===== config.mk =====
export PLATFORM = asap7
export DESIGN_NAME = wb_mem_arbiter
export DESIGN_NICKNAME = d
export VERILOG_FILES = /design/src/rtl/wb_mem_arbiter.sv
export SDC_FILE = /design/constraint.sdc
export NUM_CORES = 1
export LEC_CHECK = 0
export BUFFER_PORTS_ARGS = -buffer_cell BUFx2_ASAP7_75t_R
export CAP_MARGIN = 20
export CORE_AREA = 1 1 15.6 15.8
export CORNER = WC
export DETAILED_ROUTE_END_ITERATION = 12
export DIE_AREA = 0 0 16.6 16.8
export HOLD_SLACK_MARGIN = 5.0
export PLACE_DENSITY = 0.74
export SETUP_SLACK_MARGIN = 30.0
export SLEW_MARGIN = 40
export SYNTH_ARGS = -nofsm -noshare
export SYNTH_HDL_FRONTEND = slang
export SYNTH_SLANG_ARGS = --single-unit
export TNS_END_PERCENT = 5

===== constraint.sdc =====
# times in ps, capacitances in fF
create_clock -name clk -period 860 [get_ports clk]
set_clock_uncertainty 5 [all_clocks]
set_input_delay 86 -clock clk [delete_from_list [all_inputs] [get_ports clk]]
set_output_delay 86 -clock clk [all_outputs]
set_load 5 [all_outputs]

===== src/rtl/wb_mem_arbiter.sv =====
// Two-master, one-slave Wishbone-classic arbiter: instruction fetch and data
// ports share one memory port through a registered FSM with an ack timeout.
module wb_mem_arbiter #(
  parameter int ADDR_WIDTH     = 32,
  parameter int DATA_WIDTH     = 32,
  parameter int PRIORITY_MODE  = 0,
  parameter int TIMEOUT_CYCLES = 255
) (
  input  logic                    clk,
  input  logic                    rst,

  input  logic                    instr_cyc_i,
  input  logic                    instr_stb_i,
  input  logic [ADDR_WIDTH-1:0]   instr_addr_i,
  output logic [DATA_WIDTH-1:0]   instr_data_o,
  output logic                    instr_ack_o,
  output logic                    instr_err_o,

  input  logic                    data_cyc_i,
  input  logic                    data_stb_i,
  input  logic                    data_we_i,
  input  logic [DATA_WIDTH/8-1:0] data_sel_i,
  input  logic [ADDR_WIDTH-1:0]   data_addr_i,
  input  logic [DATA_WIDTH-1:0]   data_data_i,
  output logic [DATA_WIDTH-1:0]   data_data_o,
  output logic                    data_ack_o,
  output logic                    data_err_o,

  output logic                    mem_cyc_o,
  output logic                    mem_stb_o,
  output logic                    mem_we_o,
  output logic [DATA_WIDTH/8-1:0] mem_sel_o,
  output logic [ADDR_WIDTH-1:0]   mem_addr_o,
  output logic [DATA_WIDTH-1:0]   mem_data_o,
  input  logic [DATA_WIDTH-1:0]   mem_data_i,
  input  logic                    mem_ack_i,

  output logic [1:0]              grant_o
);

  localparam int SEL_WIDTH = DATA_WIDTH / 8;
  localparam int CNT_WIDTH = (TIMEOUT_CYCLES > 0) ? $clog2(TIMEOUT_CYCLES + 1) : 1;

  localparam logic [1:0] S_IDLE   = 2'd0;
  localparam logic [1:0] S_BUSY_I = 2'd1;
  localparam logic [1:0] S_BUSY_D = 2'd2;
  localparam logic [1:0] S_RESP   = 2'd3;

  localparam logic [1:0] GRANT_NONE  = 2'b00;
  localparam logic [1:0] GRANT_INSTR = 2'b01;
  localparam logic [1:0] GRANT_DATA  = 2'b10;

  logic [1:0]           state;
  logic [CNT_WIDTH-1:0] tmo_cnt;
  logic                 last_grant_data;
  logic                 owner_dropped;

  logic instr_req;
  logic data_req;
  logic pick_data;
  logic timeout_hit;
  logic owner_cyc;
  logic suppress_resp;

  // Round-robin favours the port that did not win last; mode 1 lets data always win.
  always_comb begin
    instr_req     = instr_cyc_i & instr_stb_i;
    data_req      = data_cyc_i & data_stb_i;
    pick_data     = data_req & (~instr_req | (PRIORITY_MODE != 0) | ~last_grant_data);
    timeout_hit   = (TIMEOUT_CYCLES != 0) && (tmo_cnt == CNT_WIDTH'(TIMEOUT_CYCLES));
    owner_cyc     = (state == S_BUSY_D) ? data_cyc_i : instr_cyc_i;
    suppress_resp = owner_dropped | ~owner_cyc;
  end

  always_ff @(posedge clk) begin
    if (rst) begin
      state           <= S_IDLE;
      tmo_cnt         <= '0;
      last_grant_data <= 1'b1;
      owner_dropped   <= 1'b0;
      grant_o         <= GRANT_NONE;
      mem_cyc_o       <= 1'b0;
      mem_stb_o       <= 1'b0;
      mem_we_o        <= 1'b0;
      mem_sel_o       <= '0;
      mem_addr_o      <= '0;
      mem_data_o      <= '0;
      instr_data_o    <= '0;
      instr_ack_o     <= 1'b0;
      instr_err_o     <= 1'b0;
      data_data_o     <= '0;
      data_ack_o      <= 1'b0;
      data_err_o      <= 1'b0;
    end else begin
      instr_ack_o <= 1'b0;
      instr_err_o <= 1'b0;
      data_ack_o  <= 1'b0;
      data_err_o  <= 1'b0;

      case (state)
        S_IDLE: begin
          if (instr_req | data_req) begin
            mem_cyc_o     <= 1'b1;
            mem_stb_o     <= 1'b1;
            tmo_cnt       <= '0;
            owner_dropped <= 1'b0;
            if (pick_data) begin
              mem_addr_o      <= data_addr_i;
              mem_we_o        <= data_we_i;
              mem_sel_o       <= data_sel_i;
              mem_data_o      <= data_data_i;
              grant_o         <= GRANT_DATA;
              last_grant_data <= 1'b1;
              state           <= S_BUSY_D;
            end else begin
              mem_addr_o      <= instr_addr_i;
              mem_we_o        <= 1'b0;
              mem_sel_o       <= {SEL_WIDTH{1'b1}};
              mem_data_o      <= '0;
              grant_o         <= GRANT_INSTR;
              last_grant_data <= 1'b0;
              state           <= S_BUSY_I;
            end
          end
        end

        // An abandoned transaction still runs to completion on the slave side,
        // only the response pulse to the master is withheld.
        S_BUSY_I, S_BUSY_D: begin
          if (!owner_cyc) begin
            owner_dropped <= 1'b1;
          end
          if (mem_ack_i) begin
            mem_cyc_o <= 1'b0;
            mem_stb_o <= 1'b0;
            state     <= S_RESP;
            if (state == S_BUSY_D) begin
              data_data_o <= mem_data_i;
              data_ack_o  <= ~suppress_resp;
            end else begin
              instr_data_o <= mem_data_i;
              instr_ack_o  <= ~suppress_resp;
            end
          end else if (timeout_hit) begin
            mem_cyc_o <= 1'b0;
            mem_stb_o <= 1'b0;
            state     <= S_RESP;
            if (state == S_BUSY_D) begin
              data_data_o <= '0;
              data_err_o  <= ~suppress_resp;
            end else begin
              instr_data_o <= '0;
              instr_err_o  <= ~suppress_resp;
            end
          end else begin
            tmo_cnt <= tmo_cnt + 1'b1;
          end
        end

        S_RESP: begin
          grant_o <= GRANT_NONE;
          state   <= S_IDLE;
        end

        default: begin
          grant_o <= GRANT_NONE;
          state   <= S_IDLE;
        end
      endcase
    end
  end

endmodule


==> impl_metrics.env, run 1 <==
export IMPL_grt_max_degree=80
export IMPL_fin_nets=1105
export IMPL_dr_total_vias=7379
export IMPL_ir_worst_vdd_v=0.001332
export IMPL_cap_violations=0
export IMPL_grt_first_pass_wirelength_mm=3.444
export IMPL_yosysTopAreaCell="DFFHQNx1"
export IMPL_final_setup_viol_count=0
export IMPL_ys_seq_elements=152
export IMPL_wirelength_mm=2.241
export IMPL_final_common_cell="BUFx2"
export IMPL_grt_pass1_vias=6799
export IMPL_ys_types=34
export IMPL_power_density_mw_per_mm2=3874
export IMPL_hold_viol=0
export IMPL_hold_start="data_sel_i[1]"
export IMPL_clock_latency_ps=123
export IMPL_synth_xor_area_share_pct=1.024
export IMPL_synthArstFlopShare_pct=0
export IMPL_crit_arrival_ps=630
export IMPL_slew_violations=0
export IMPL_port_buffer_count=280
export IMPL_cts_sinks=152
export IMPL_syn_avg_cell_area_sq_um=0.1333
export IMPL_cts_clk_slew_worst_paths_ps=25
export IMPL_synthTopCellsByArea="DFFHQNx1, AO32x1, INVx1, AND2x2, BUFx2"
export IMPL_synth_comb_area_leader="compound AO/OA/AOI/OAI gates"
export IMPL_grt_overflow=0
export IMPL_place_hpwl_mm=1.572
export IMPL_r2r_start="state[0]"
export IMPL_min_path_type="input pin to register"
export IMPL_synth_fp_nets=845
export IMPL_n_antenna_cell=0
export IMPL_post_route_min_period_ps=533.9
export IMPL_path_max_fanout=31
export IMPL_status="completed"
export IMPL_rows=54
export IMPL_routed_via_density=6.795
export IMPL_start_util_pct=44.37
export IMPL_cp_startpoint="state[0]"
export IMPL_critPathRequiredTime_ps=956
export IMPL_wl_per_cell_microns=2.064
export IMPL_dieWidth_microns=16.60
export IMPL_fmax_ghz=1.873
export IMPL_final_antenna_net_count=0
export IMPL_gp_congestion=0.5675
export IMPL_dieArea_sq_um=278.9
export IMPL_yosysWarningCount=1
export IMPL_drc=0
export IMPL_grt_use_total_pct=9.570
export IMPL_period_share_pct=62.08
export IMPL_yosys_area_top_type_share_pct=47.17
export IMPL_dr_first_iter_drc_count=139
export IMPL_cts_tree="built"
export IMPL_root_buffer="BUFx4"
export IMPL_htreeDepth=4
export IMPL_area_growth_syn_to_layout_pct=29.99
export IMPL_slew_headroom_pct=42.75
export IMPL_drt_m2_wl_microns=855
export IMPL_clock_path_buffers=2
export IMPL_cts_setup_buffers=0
export IMPL_final_cell_mix="BUFx2, INVx1, DFFHQNx1"
export IMPL_syn_cell_area_sq_um=93.97
export IMPL_startpoint_type="register"
export IMPL_dr_pass1_iters=4
export IMPL_tightestPinTransition_ps=183.2
export IMPL_cts_buffers=17
export IMPL_p_leak_nw=1684
export IMPL_cp_end_kind="register"
export IMPL_wl_m3_microns=932
export IMPL_syn_instance_count=705
export IMPL_hold_ws_ps=10.15
export IMPL_core_area_sq_um=211.8
export IMPL_rsz0062_at_grt="false"
export IMPL_yosys_area_share_simple_pct=14.23
export IMPL_synth_compound_area_share_pct=22.70
export IMPL_synthAdderAreaFrac_pct=0
export IMPL_pin_count=281
export IMPL_tns_ps=0
export IMPL_m4WireLength_microns=343
export IMPL_die_y_microns=16.80
export IMPL_path_class="register to register"
export IMPL_ys_seq_area_share_pct=47.17
export IMPL_synth_flop_cell="DFFHQNx1"
export IMPL_final_layout_size_suffix_gt1_share_pct=53.17
-- final timing paths --
| kind | to | cells past startpoint | slack, ps |
|---|---|---|---|
| max | grant_o[1] | 6 | 326 |
| min | mem_sel_o[1] | 4 | 10 |
| max reg2reg | grant_o[1] | 6 | 326 |
| min reg2reg | mem_stb_o | 1 | 88 |
-- sequential cells by signal (all words and copies together), names as in the netlist, 2 cells and up --
register,cells
grant_o,2
state,2
tmo_cnt,8
data_data_o,32
instr_data_o,32
mem_data_o,32
mem_sel_o,4
mem_addr_o,32
-- power by group --
group	leakage, nW	internal, W	total (W)	switching [W]
sequential	397	0.000186	0.000191	0.00000504
clock	118	0.0000974	0.000169	0.0000714
combinational	1170	0.0000505	0.000113	0.0000613
-- logic make-up after synthesis --
| kind of cell | after synthesis |
|---|---|
| AO/OA/AOI/OAI | 165 |
| XOR/XNOR | 6 |
| buffers and inverters | 252 |
| flip-flops | 152 |
| AND/OR/NAND/NOR | 130 |
-- worst max-delay path, cell delays in order (launching register included) --
cell and delay (ps):
DFFHQNx1 133, AND2x2 71, NAND2x1 61, BUFx2 107, AO22x1 66, AO32x1 37
AND2x2 30
-- final cells by class --
type                       instances  area (sq um)
fill                            1064         89.64
sequential                       152         44.32
multi-input combinational        301         35.66
timing repair buffer             332         25.28
inverter                         161         7.086
clock buffer                      22         4.724
tap                              108         3.149
clock inverter                    10         1.925
-- synth_stat cells (all sizes together) (3+ instances only) --
library cell and n:
DFFHQN 152, AND5 3, BUF 91, INV 161, AO22 7, OA211 5, XNOR2 5, AND3 5
AO222 28, AO32 103, NAND2 7, AO221 5, OA21 6, AND2 104, AOI21 4
-- through the flow --
step	setup slack (ps)	area (sq um)	cells	utilization (%)	total power [W]
5_1_grt	308.0	122.2	1086	57.68	0.0004854
2_1_floorplan	415.6	93.97	705	-	0.0002822
3_5_place_dp	325.5	111.8	1012	52.79	0.0003060
6_report	326.1	122.2	1086	57.68	0.0004732
4_1_cts	328.4	121.1	1080	57.17	0.0004737
3_3_place_gp	277.3	111.0	1007	52.43	0.0003042
-- per-layer routing --
layer | GRT usage, % | vias to the layer above | part of all wire, %
M7 | 0 | - | 0
M6 | 0 | 0 | 0
M5 | 3.237 | 0 | 4.9
M4 | 6.522 | 117 | 15
M3 | 16.18 | 584 | 42
M2 | 21.62 | 3775 | 38
M1 | - | 2903 | -
-- timing repair --
action / 4_1_cts / 5_1_grt
hold buffers: 36 / 2
gates resized for setup: 0 / 0
hold endpoints to repair: 39 / 2
Note: power is estimated with default switching activity, not from simulation.
==> run 2, diff against run 1 <==
Settings changed: PLACE_DENSITY 0.74 to 0.76.
Clock period 860 ps to 450 ps, I/O delays scaled along.
==> run 2 against run 1 <==
  * Largest cell class is now non-clock buffers
  * Worst setup slack got worse by 310 ps
  * Final cell count is 24% higher
  * Global-route usage increased by 1.6 points
  * Largest power group unchanged
  * Maximum frequency grew 22%
==> impl_metrics.env, run 2 (synthesis results as in run 1) <==
export IMPL_status="completed"
export IMPL_r2r_end="instr_data_o[6]"
export IMPL_cts_clk_slew_worst_paths_ps=26
export IMPL_multi_input_area_sq_um=35.66
export IMPL_final_antenna_net_count=0
export IMPL_ir_worst_vdd_v=0.002834
export IMPL_cap_violations=0
export IMPL_dr_pass1_iters=4
export IMPL_area_growth_syn_to_layout_pct=51.09
export IMPL_clock_latency_ps=123
export IMPL_rows=54
export IMPL_wl_per_cell_microns=2.125
export IMPL_hold_viol=0
export IMPL_rsz0062_at_grt="true"
export IMPL_slowest_stage="DFFHQNx1"
export IMPL_holdPathStages=4
export IMPL_dr_first_iter_drc_count=282
export IMPL_cp_end_kind="register"
export IMPL_dieArea_sq_um=278.9
export IMPL_fin_ws_ps=12.01
export IMPL_sw_frac_of_total_pct=30.35
export IMPL_path_cells="OR4x2 > OA21x2 > OR3x2 > BUFx6f > AO32x1 > AND2x4"
export IMPL_top_layer_used="M5"
export IMPL_period_share_pct=97.33
export IMPL_reg2reg_depth=6
export IMPL_gp_congestion=0.5697
export IMPL_power_density_mw_per_mm2=6624
export IMPL_slowest_delay_ps=86
export IMPL_final_setup_viol_count=0
export IMPL_slew_headroom_pct=41.44
export IMPL_p_clk_share_pct=34.1
export IMPL_drt_m2_wl_microns=951
export IMPL_tightestPinTransition_ps=187.4
export IMPL_hold_start="mem_data_i[24]"
export IMPL_p_sw_w=0.0002855
export IMPL_dpl_cell_area_sq_um=113.3
export IMPL_dr_total_vias=8952
export IMPL_crit_arrival_ps=550
export IMPL_cts_buffers=17
export IMPL_clock_path_buffers=2
export IMPL_wirelength_mm=2.866
export IMPL_fin_nets=1368
export IMPL_final_cell_area_sq_um=142.0
export IMPL_path_max_fanout=11
export IMPL_place_hpwl_mm=1.594
export IMPL_r2r_start="tmo_cnt[3]"
export IMPL_dieWidth_microns=16.60
export IMPL_regArea_sq_um=44.32
export IMPL_totalPowerFinal_w=0.0009405
export IMPL_core_area_sq_um=211.8
export IMPL_root_buffer="BUFx4"
export IMPL_seqPwrFrac_pct=38.7
export IMPL_grt_overflow=0
export IMPL_slew_violations=0
export IMPL_min_path_type="input pin to register"
export IMPL_startpoint_type="register"
export IMPL_p_leak_nw=1978
export IMPL_port_buffer_count=280
export IMPL_cts_tree="built"
export IMPL_start_util_pct=44.37
export IMPL_post_place_ws_ps=4.404
export IMPL_tns_ps=0
export IMPL_fmax_ghz=2.283
export IMPL_critPathRequiredTime_ps=562
export IMPL_grt_use_total_pct=11.20
export IMPL_critPathBufInv=1
export IMPL_grt_max_degree=73
export IMPL_m4WireLength_microns=398
export IMPL_critPathTopFamily="simple AND/OR/NAND/NOR gates"
export IMPL_htreeDepth=4
export IMPL_wl_m3_mm=1.394
export IMPL_cts_sinks=152
export IMPL_pin_count=281
export IMPL_final_cell_mix="BUFx2, INVx1, DFFHQNx1"
export IMPL_holdPathEnd="data_data_o[24]"
export IMPL_drc=0
export IMPL_final_layout_size_suffix_gt1_share_pct=63.09
export IMPL_cell_internal_pwr_w=0.0006531
export IMPL_grt_pass1_vias=8067
export IMPL_post_route_min_period_ps=438.0
export IMPL_r2r_slack_ps=12
export IMPL_p_comb_share_pct=27.2
export IMPL_final_common_cell="BUFx2"
export IMPL_routed_via_density=6.636
export IMPL_die_y_microns=16.80
export IMPL_path_class="register to register"
export IMPL_grt_first_pass_wirelength_mm=4.057
export IMPL_n_antenna_cell=0
export IMPL_fill_cells=862
[run 2: how the worst max path moves through the flow]
stage,startpoint,cells past startpoint,endpoint,slack (ps)
after CTS,tmo_cnt[3],6,instr_data_o[0],21
after global routing,tmo_cnt[3],6,instr_data_o[6],10
after detailed placement,state[1],6,grant_o[1],4
after floorplan,tmo_cnt[0],7,instr_data_o[12],11
after global placement,state[1],6,grant_o[1],7
final,tmo_cnt[3],6,instr_data_o[6],12
[run 2: cell type report]
type,count,share of cell area [%]
clock buffers,20,3.070
clock inverters,12,1.961
well taps,108,2.218
multi-input cells,301,25.12
repair buffers,595,31.42
inverters,161,4.991
flip-flops and latches,152,31.22
[run 2: stage by stage]
| stage | cells | hold WS [ps] | utilization (%) |
|---|---|---|---|
| after global routing | 1349 | 4.788 | 67.04 |
| final | 1349 | 10.32 | 67.04 |
| after CTS | 1276 | -20.27 | 64.23 |
| after detailed placement | 1030 | 81.92 | 53.48 |
| after floorplan | 705 | 42.86 | - |
| after global placement | 1030 | 81.40 | 53.48 |
[run 2: timing repair]
item	in CTS	in global routing
hold buffers	214	69
setup buffers	0	1
hold endpoints to repair	145	56
setup endpoints to repair	32	97
resized for setup	1	5
pin swaps	0	1
gates cloned	0	1
[run 2: power groups by stage]
stage          logic [W]  clock network (W)  registers, W
2_1_floorplan   0.000165                  0      0.000373
3_3_place_gp    0.000214                  0      0.000374
3_5_place_dp    0.000215                  0      0.000374
4_1_cts         0.000240           0.000321      0.000363
5_1_grt         0.000265           0.000333      0.000365
6_report        0.000256           0.000321      0.000364
[run 2: routing by layer]
metal / track usage, % / up-vias
M5: 3.310 / 0
M6: 0 / 0
M4: 6.466 / 149
M2: 23.73 / 4605
M1: - / 3429
M7: 0 / -
M3: 21.51 / 769
[run 2: worst reg2reg max path, delay by kind of cell (launching register included)]
family          cells  stage delay (ps)
simple gates        3              190
compound gates      2              109
flops               1               86
buf+inv             1               43
==> run 3, diff against run 2 <==
Settings changed: CTS_BUF_LIST set to BUFx8_ASAP7_75t_R.
==> run 3 against run 2 <==
  * Non-clock buffer count is 208 lower
  * Clock-buffer cell count is 2 lower
  * Highest routed layer unchanged
  * Sequential power hardly changed
  * Hold slack better by 0.32 ps
  * Utilization is 7.6 points lower
  * Register-to-register slack better by 9.7 ps
  * Maximum frequency is 2.3% higher
  * Combinational power is 11% lower
  * Critical endpoint is now instr_data_o[7]
  * Worst setup slack better by 9.7 ps
  * Via count is 14% lower
  * First-iteration DRC count is 4.3% lower
  * Critical path type unchanged
  * Total power is 9.4% lower
==> impl_metrics.env, run 3 (synthesis results as in run 1) <==
export IMPL_area_growth_syn_to_layout_pct=33.93
export IMPL_final_cell_mix="BUFx2, INVx1, DFFHQNx1"
export IMPL_crit_arrival_ps=511
export IMPL_hold_ws_ps=10.64
export IMPL_routed_via_density=6.786
export IMPL_tns_ps=0
export IMPL_grt_max_degree=73
export IMPL_status="completed"
export IMPL_start_util_pct=44.37
export IMPL_critPathBufInv=1
export IMPL_seqPwrFrac_pct=42.6
export IMPL_power_density_mw_per_mm2=6773
export IMPL_cts_buffers=17
export IMPL_post_route_util_pct=59.42
export IMPL_die_y_microns=16.80
export IMPL_slowest_delay_ps=86
export IMPL_path_max_fanout=11
export IMPL_wl_m3_mm=1.022
export IMPL_wirelength_mm=2.369
export IMPL_dr_pass1_iters=4
export IMPL_grt_use_total_pct=9.830
export IMPL_ir_worst_vdd_v=0.002440
export IMPL_pin_count=281
export IMPL_sw_frac_of_total_pct=31.43
export IMPL_totalPowerFinal_w=0.0008524
export IMPL_slew_headroom_pct=43.02
export IMPL_htreeDepth=4
export IMPL_rsz0062_at_grt="true"
export IMPL_cts_clk_slew_worst_paths_ps=27
export IMPL_rows=54
export IMPL_post_route_min_period_ps=428.3
export IMPL_path_class="register to register"
export IMPL_slowest_stage="DFFHQNx1"
export IMPL_final_setup_viol_count=0
export IMPL_p_comb_share_pct=26.8
export IMPL_core_area_sq_um=211.8
export IMPL_period_share_pct=95.17
export IMPL_gp_congestion=0.5697
export IMPL_p_sw_w=0.0002679
export IMPL_p_leak_nw=1716
export IMPL_r2r_slack_ps=22
export IMPL_drt_m2_wl_microns=849
export IMPL_clock_latency_ps=91
export IMPL_final_layout_size_suffix_gt1_share_pct=55.66
export IMPL_slew_violations=0
export IMPL_final_cells=1141
export IMPL_dr_total_vias=7743
export IMPL_grt_overflow=0
export IMPL_p_clk_share_pct=30.7
export IMPL_n_antenna_cell=0
export IMPL_fin_nets=1160
export IMPL_drc=0
export IMPL_critPathTopFamily="simple AND/OR/NAND/NOR gates"
export IMPL_path_cells="OR4x2 > OA21x2 > OR3x2 > BUFx6f > AO32x1 > AND2x4"
export IMPL_wl_per_cell_microns=2.076
export IMPL_startpoint_type="register"
export IMPL_fill_cells=1000
export IMPL_port_buffer_count=280
export IMPL_cp_end_kind="register"
export IMPL_dr_first_iter_drc_count=270
export IMPL_cts_sinks=152
export IMPL_critPathRequiredTime_ps=533
export IMPL_grt_first_pass_wirelength_mm=3.565
export IMPL_cts_tree="built"
export IMPL_final_antenna_net_count=0
export IMPL_hold_viol=0
export IMPL_dp_cells=1030
export IMPL_cell_internal_pwr_w=0.0005828
export IMPL_m4WireLength_microns=384
export IMPL_dieWidth_microns=16.60
export IMPL_place_hpwl_mm=1.594
export IMPL_dieArea_sq_um=278.9
export IMPL_tightestPinTransition_ps=182.3
export IMPL_clock_path_buffers=2
export IMPL_grt_pass1_vias=7082
export IMPL_final_common_cell="BUFx2"
export IMPL_fmax_ghz=2.335
export IMPL_root_buffer="BUFx8"
export IMPL_min_path_type="input pin to register"
export IMPL_cap_violations=0
## run 3: changes by cell type in the layout (fill, tap and decap cells not counted), sizes merged
cell	change
BUF	-210
INV	+2
## run 3: per-stage QoR
| stage | worst slack (ps) | instance area, sq um |
|---|---|---|
| finish | 21.72 | 125.9 |
| global route | 12.76 | 125.9 |
| CTS | 22.69 | 123.7 |
| detailed placement | 4.404 | 113.3 |
| global placement | 7.029 | 113.3 |
| floorplan | 11.00 | 93.97 |
## run 3: layer usage
layer | vias up | global-route usage (%) | part of all wire, %
M1 | 3013 | - | -
M2 | 3907 | 21.78 | 36
M3 | 686 | 17.23 | 43
M4 | 137 | 6.300 | 16
M5 | 0 | 3.412 | 4.8
M6 | 0 | 0 | 0
M7 | - | 0 | 0
## run 3: worst register-to-register path, stage delays in order, from the launching register on
cell,delay [ps]
DFFHQNx1,86
OR4x2,79
OA21x2,48
OR3x2,80
BUFx6f,46
AO32x1,51
AND2x4,30
## run 3: final cells by class
cell class              instances  area [sq um]  area share [%]
inverters                     161         7.086           5.630
clock buffers                  18         3.149           2.502
flip-flops and latches        152         44.32           35.22
repair buffers                387         29.52           23.46
clock inverters                14         2.960           2.352
multi-input cells             301         35.66           28.34
well taps                     108         3.149           2.502
## run 3: repair_timing
action                     4_1_cts  5_1_grt
hold buffers                    59       14
gates resized for setup          1        7
setup buffers                    0        2
setup endpoints to repair       32       65
cloned                           0        2
pin swaps                        0        1
hold endpoints to repair        48       14
## run 3: path summary, 6_finish.rpt
kind,cells after the start,from,to
worst min-delay path,3,data_data_i[29],mem_data_o[29]
worst min register to register,1,mem_stb_o,mem_stb_o
worst max register to register,6,tmo_cnt[3],instr_data_o[7]
worst max-delay path,6,tmo_cnt[3],instr_data_o[7]
## run 3: power groups by stage
stage	Sequential, W	Combinational (W)	Clock, W
2_1_floorplan	0.000373	0.000165	0
3_3_place_gp	0.000374	0.000214	0
3_5_place_dp	0.000374	0.000215	0
4_1_cts	0.000363	0.000223	0.000264
5_1_grt	0.000364	0.000238	0.000274
6_report	0.000363	0.000228	0.000262
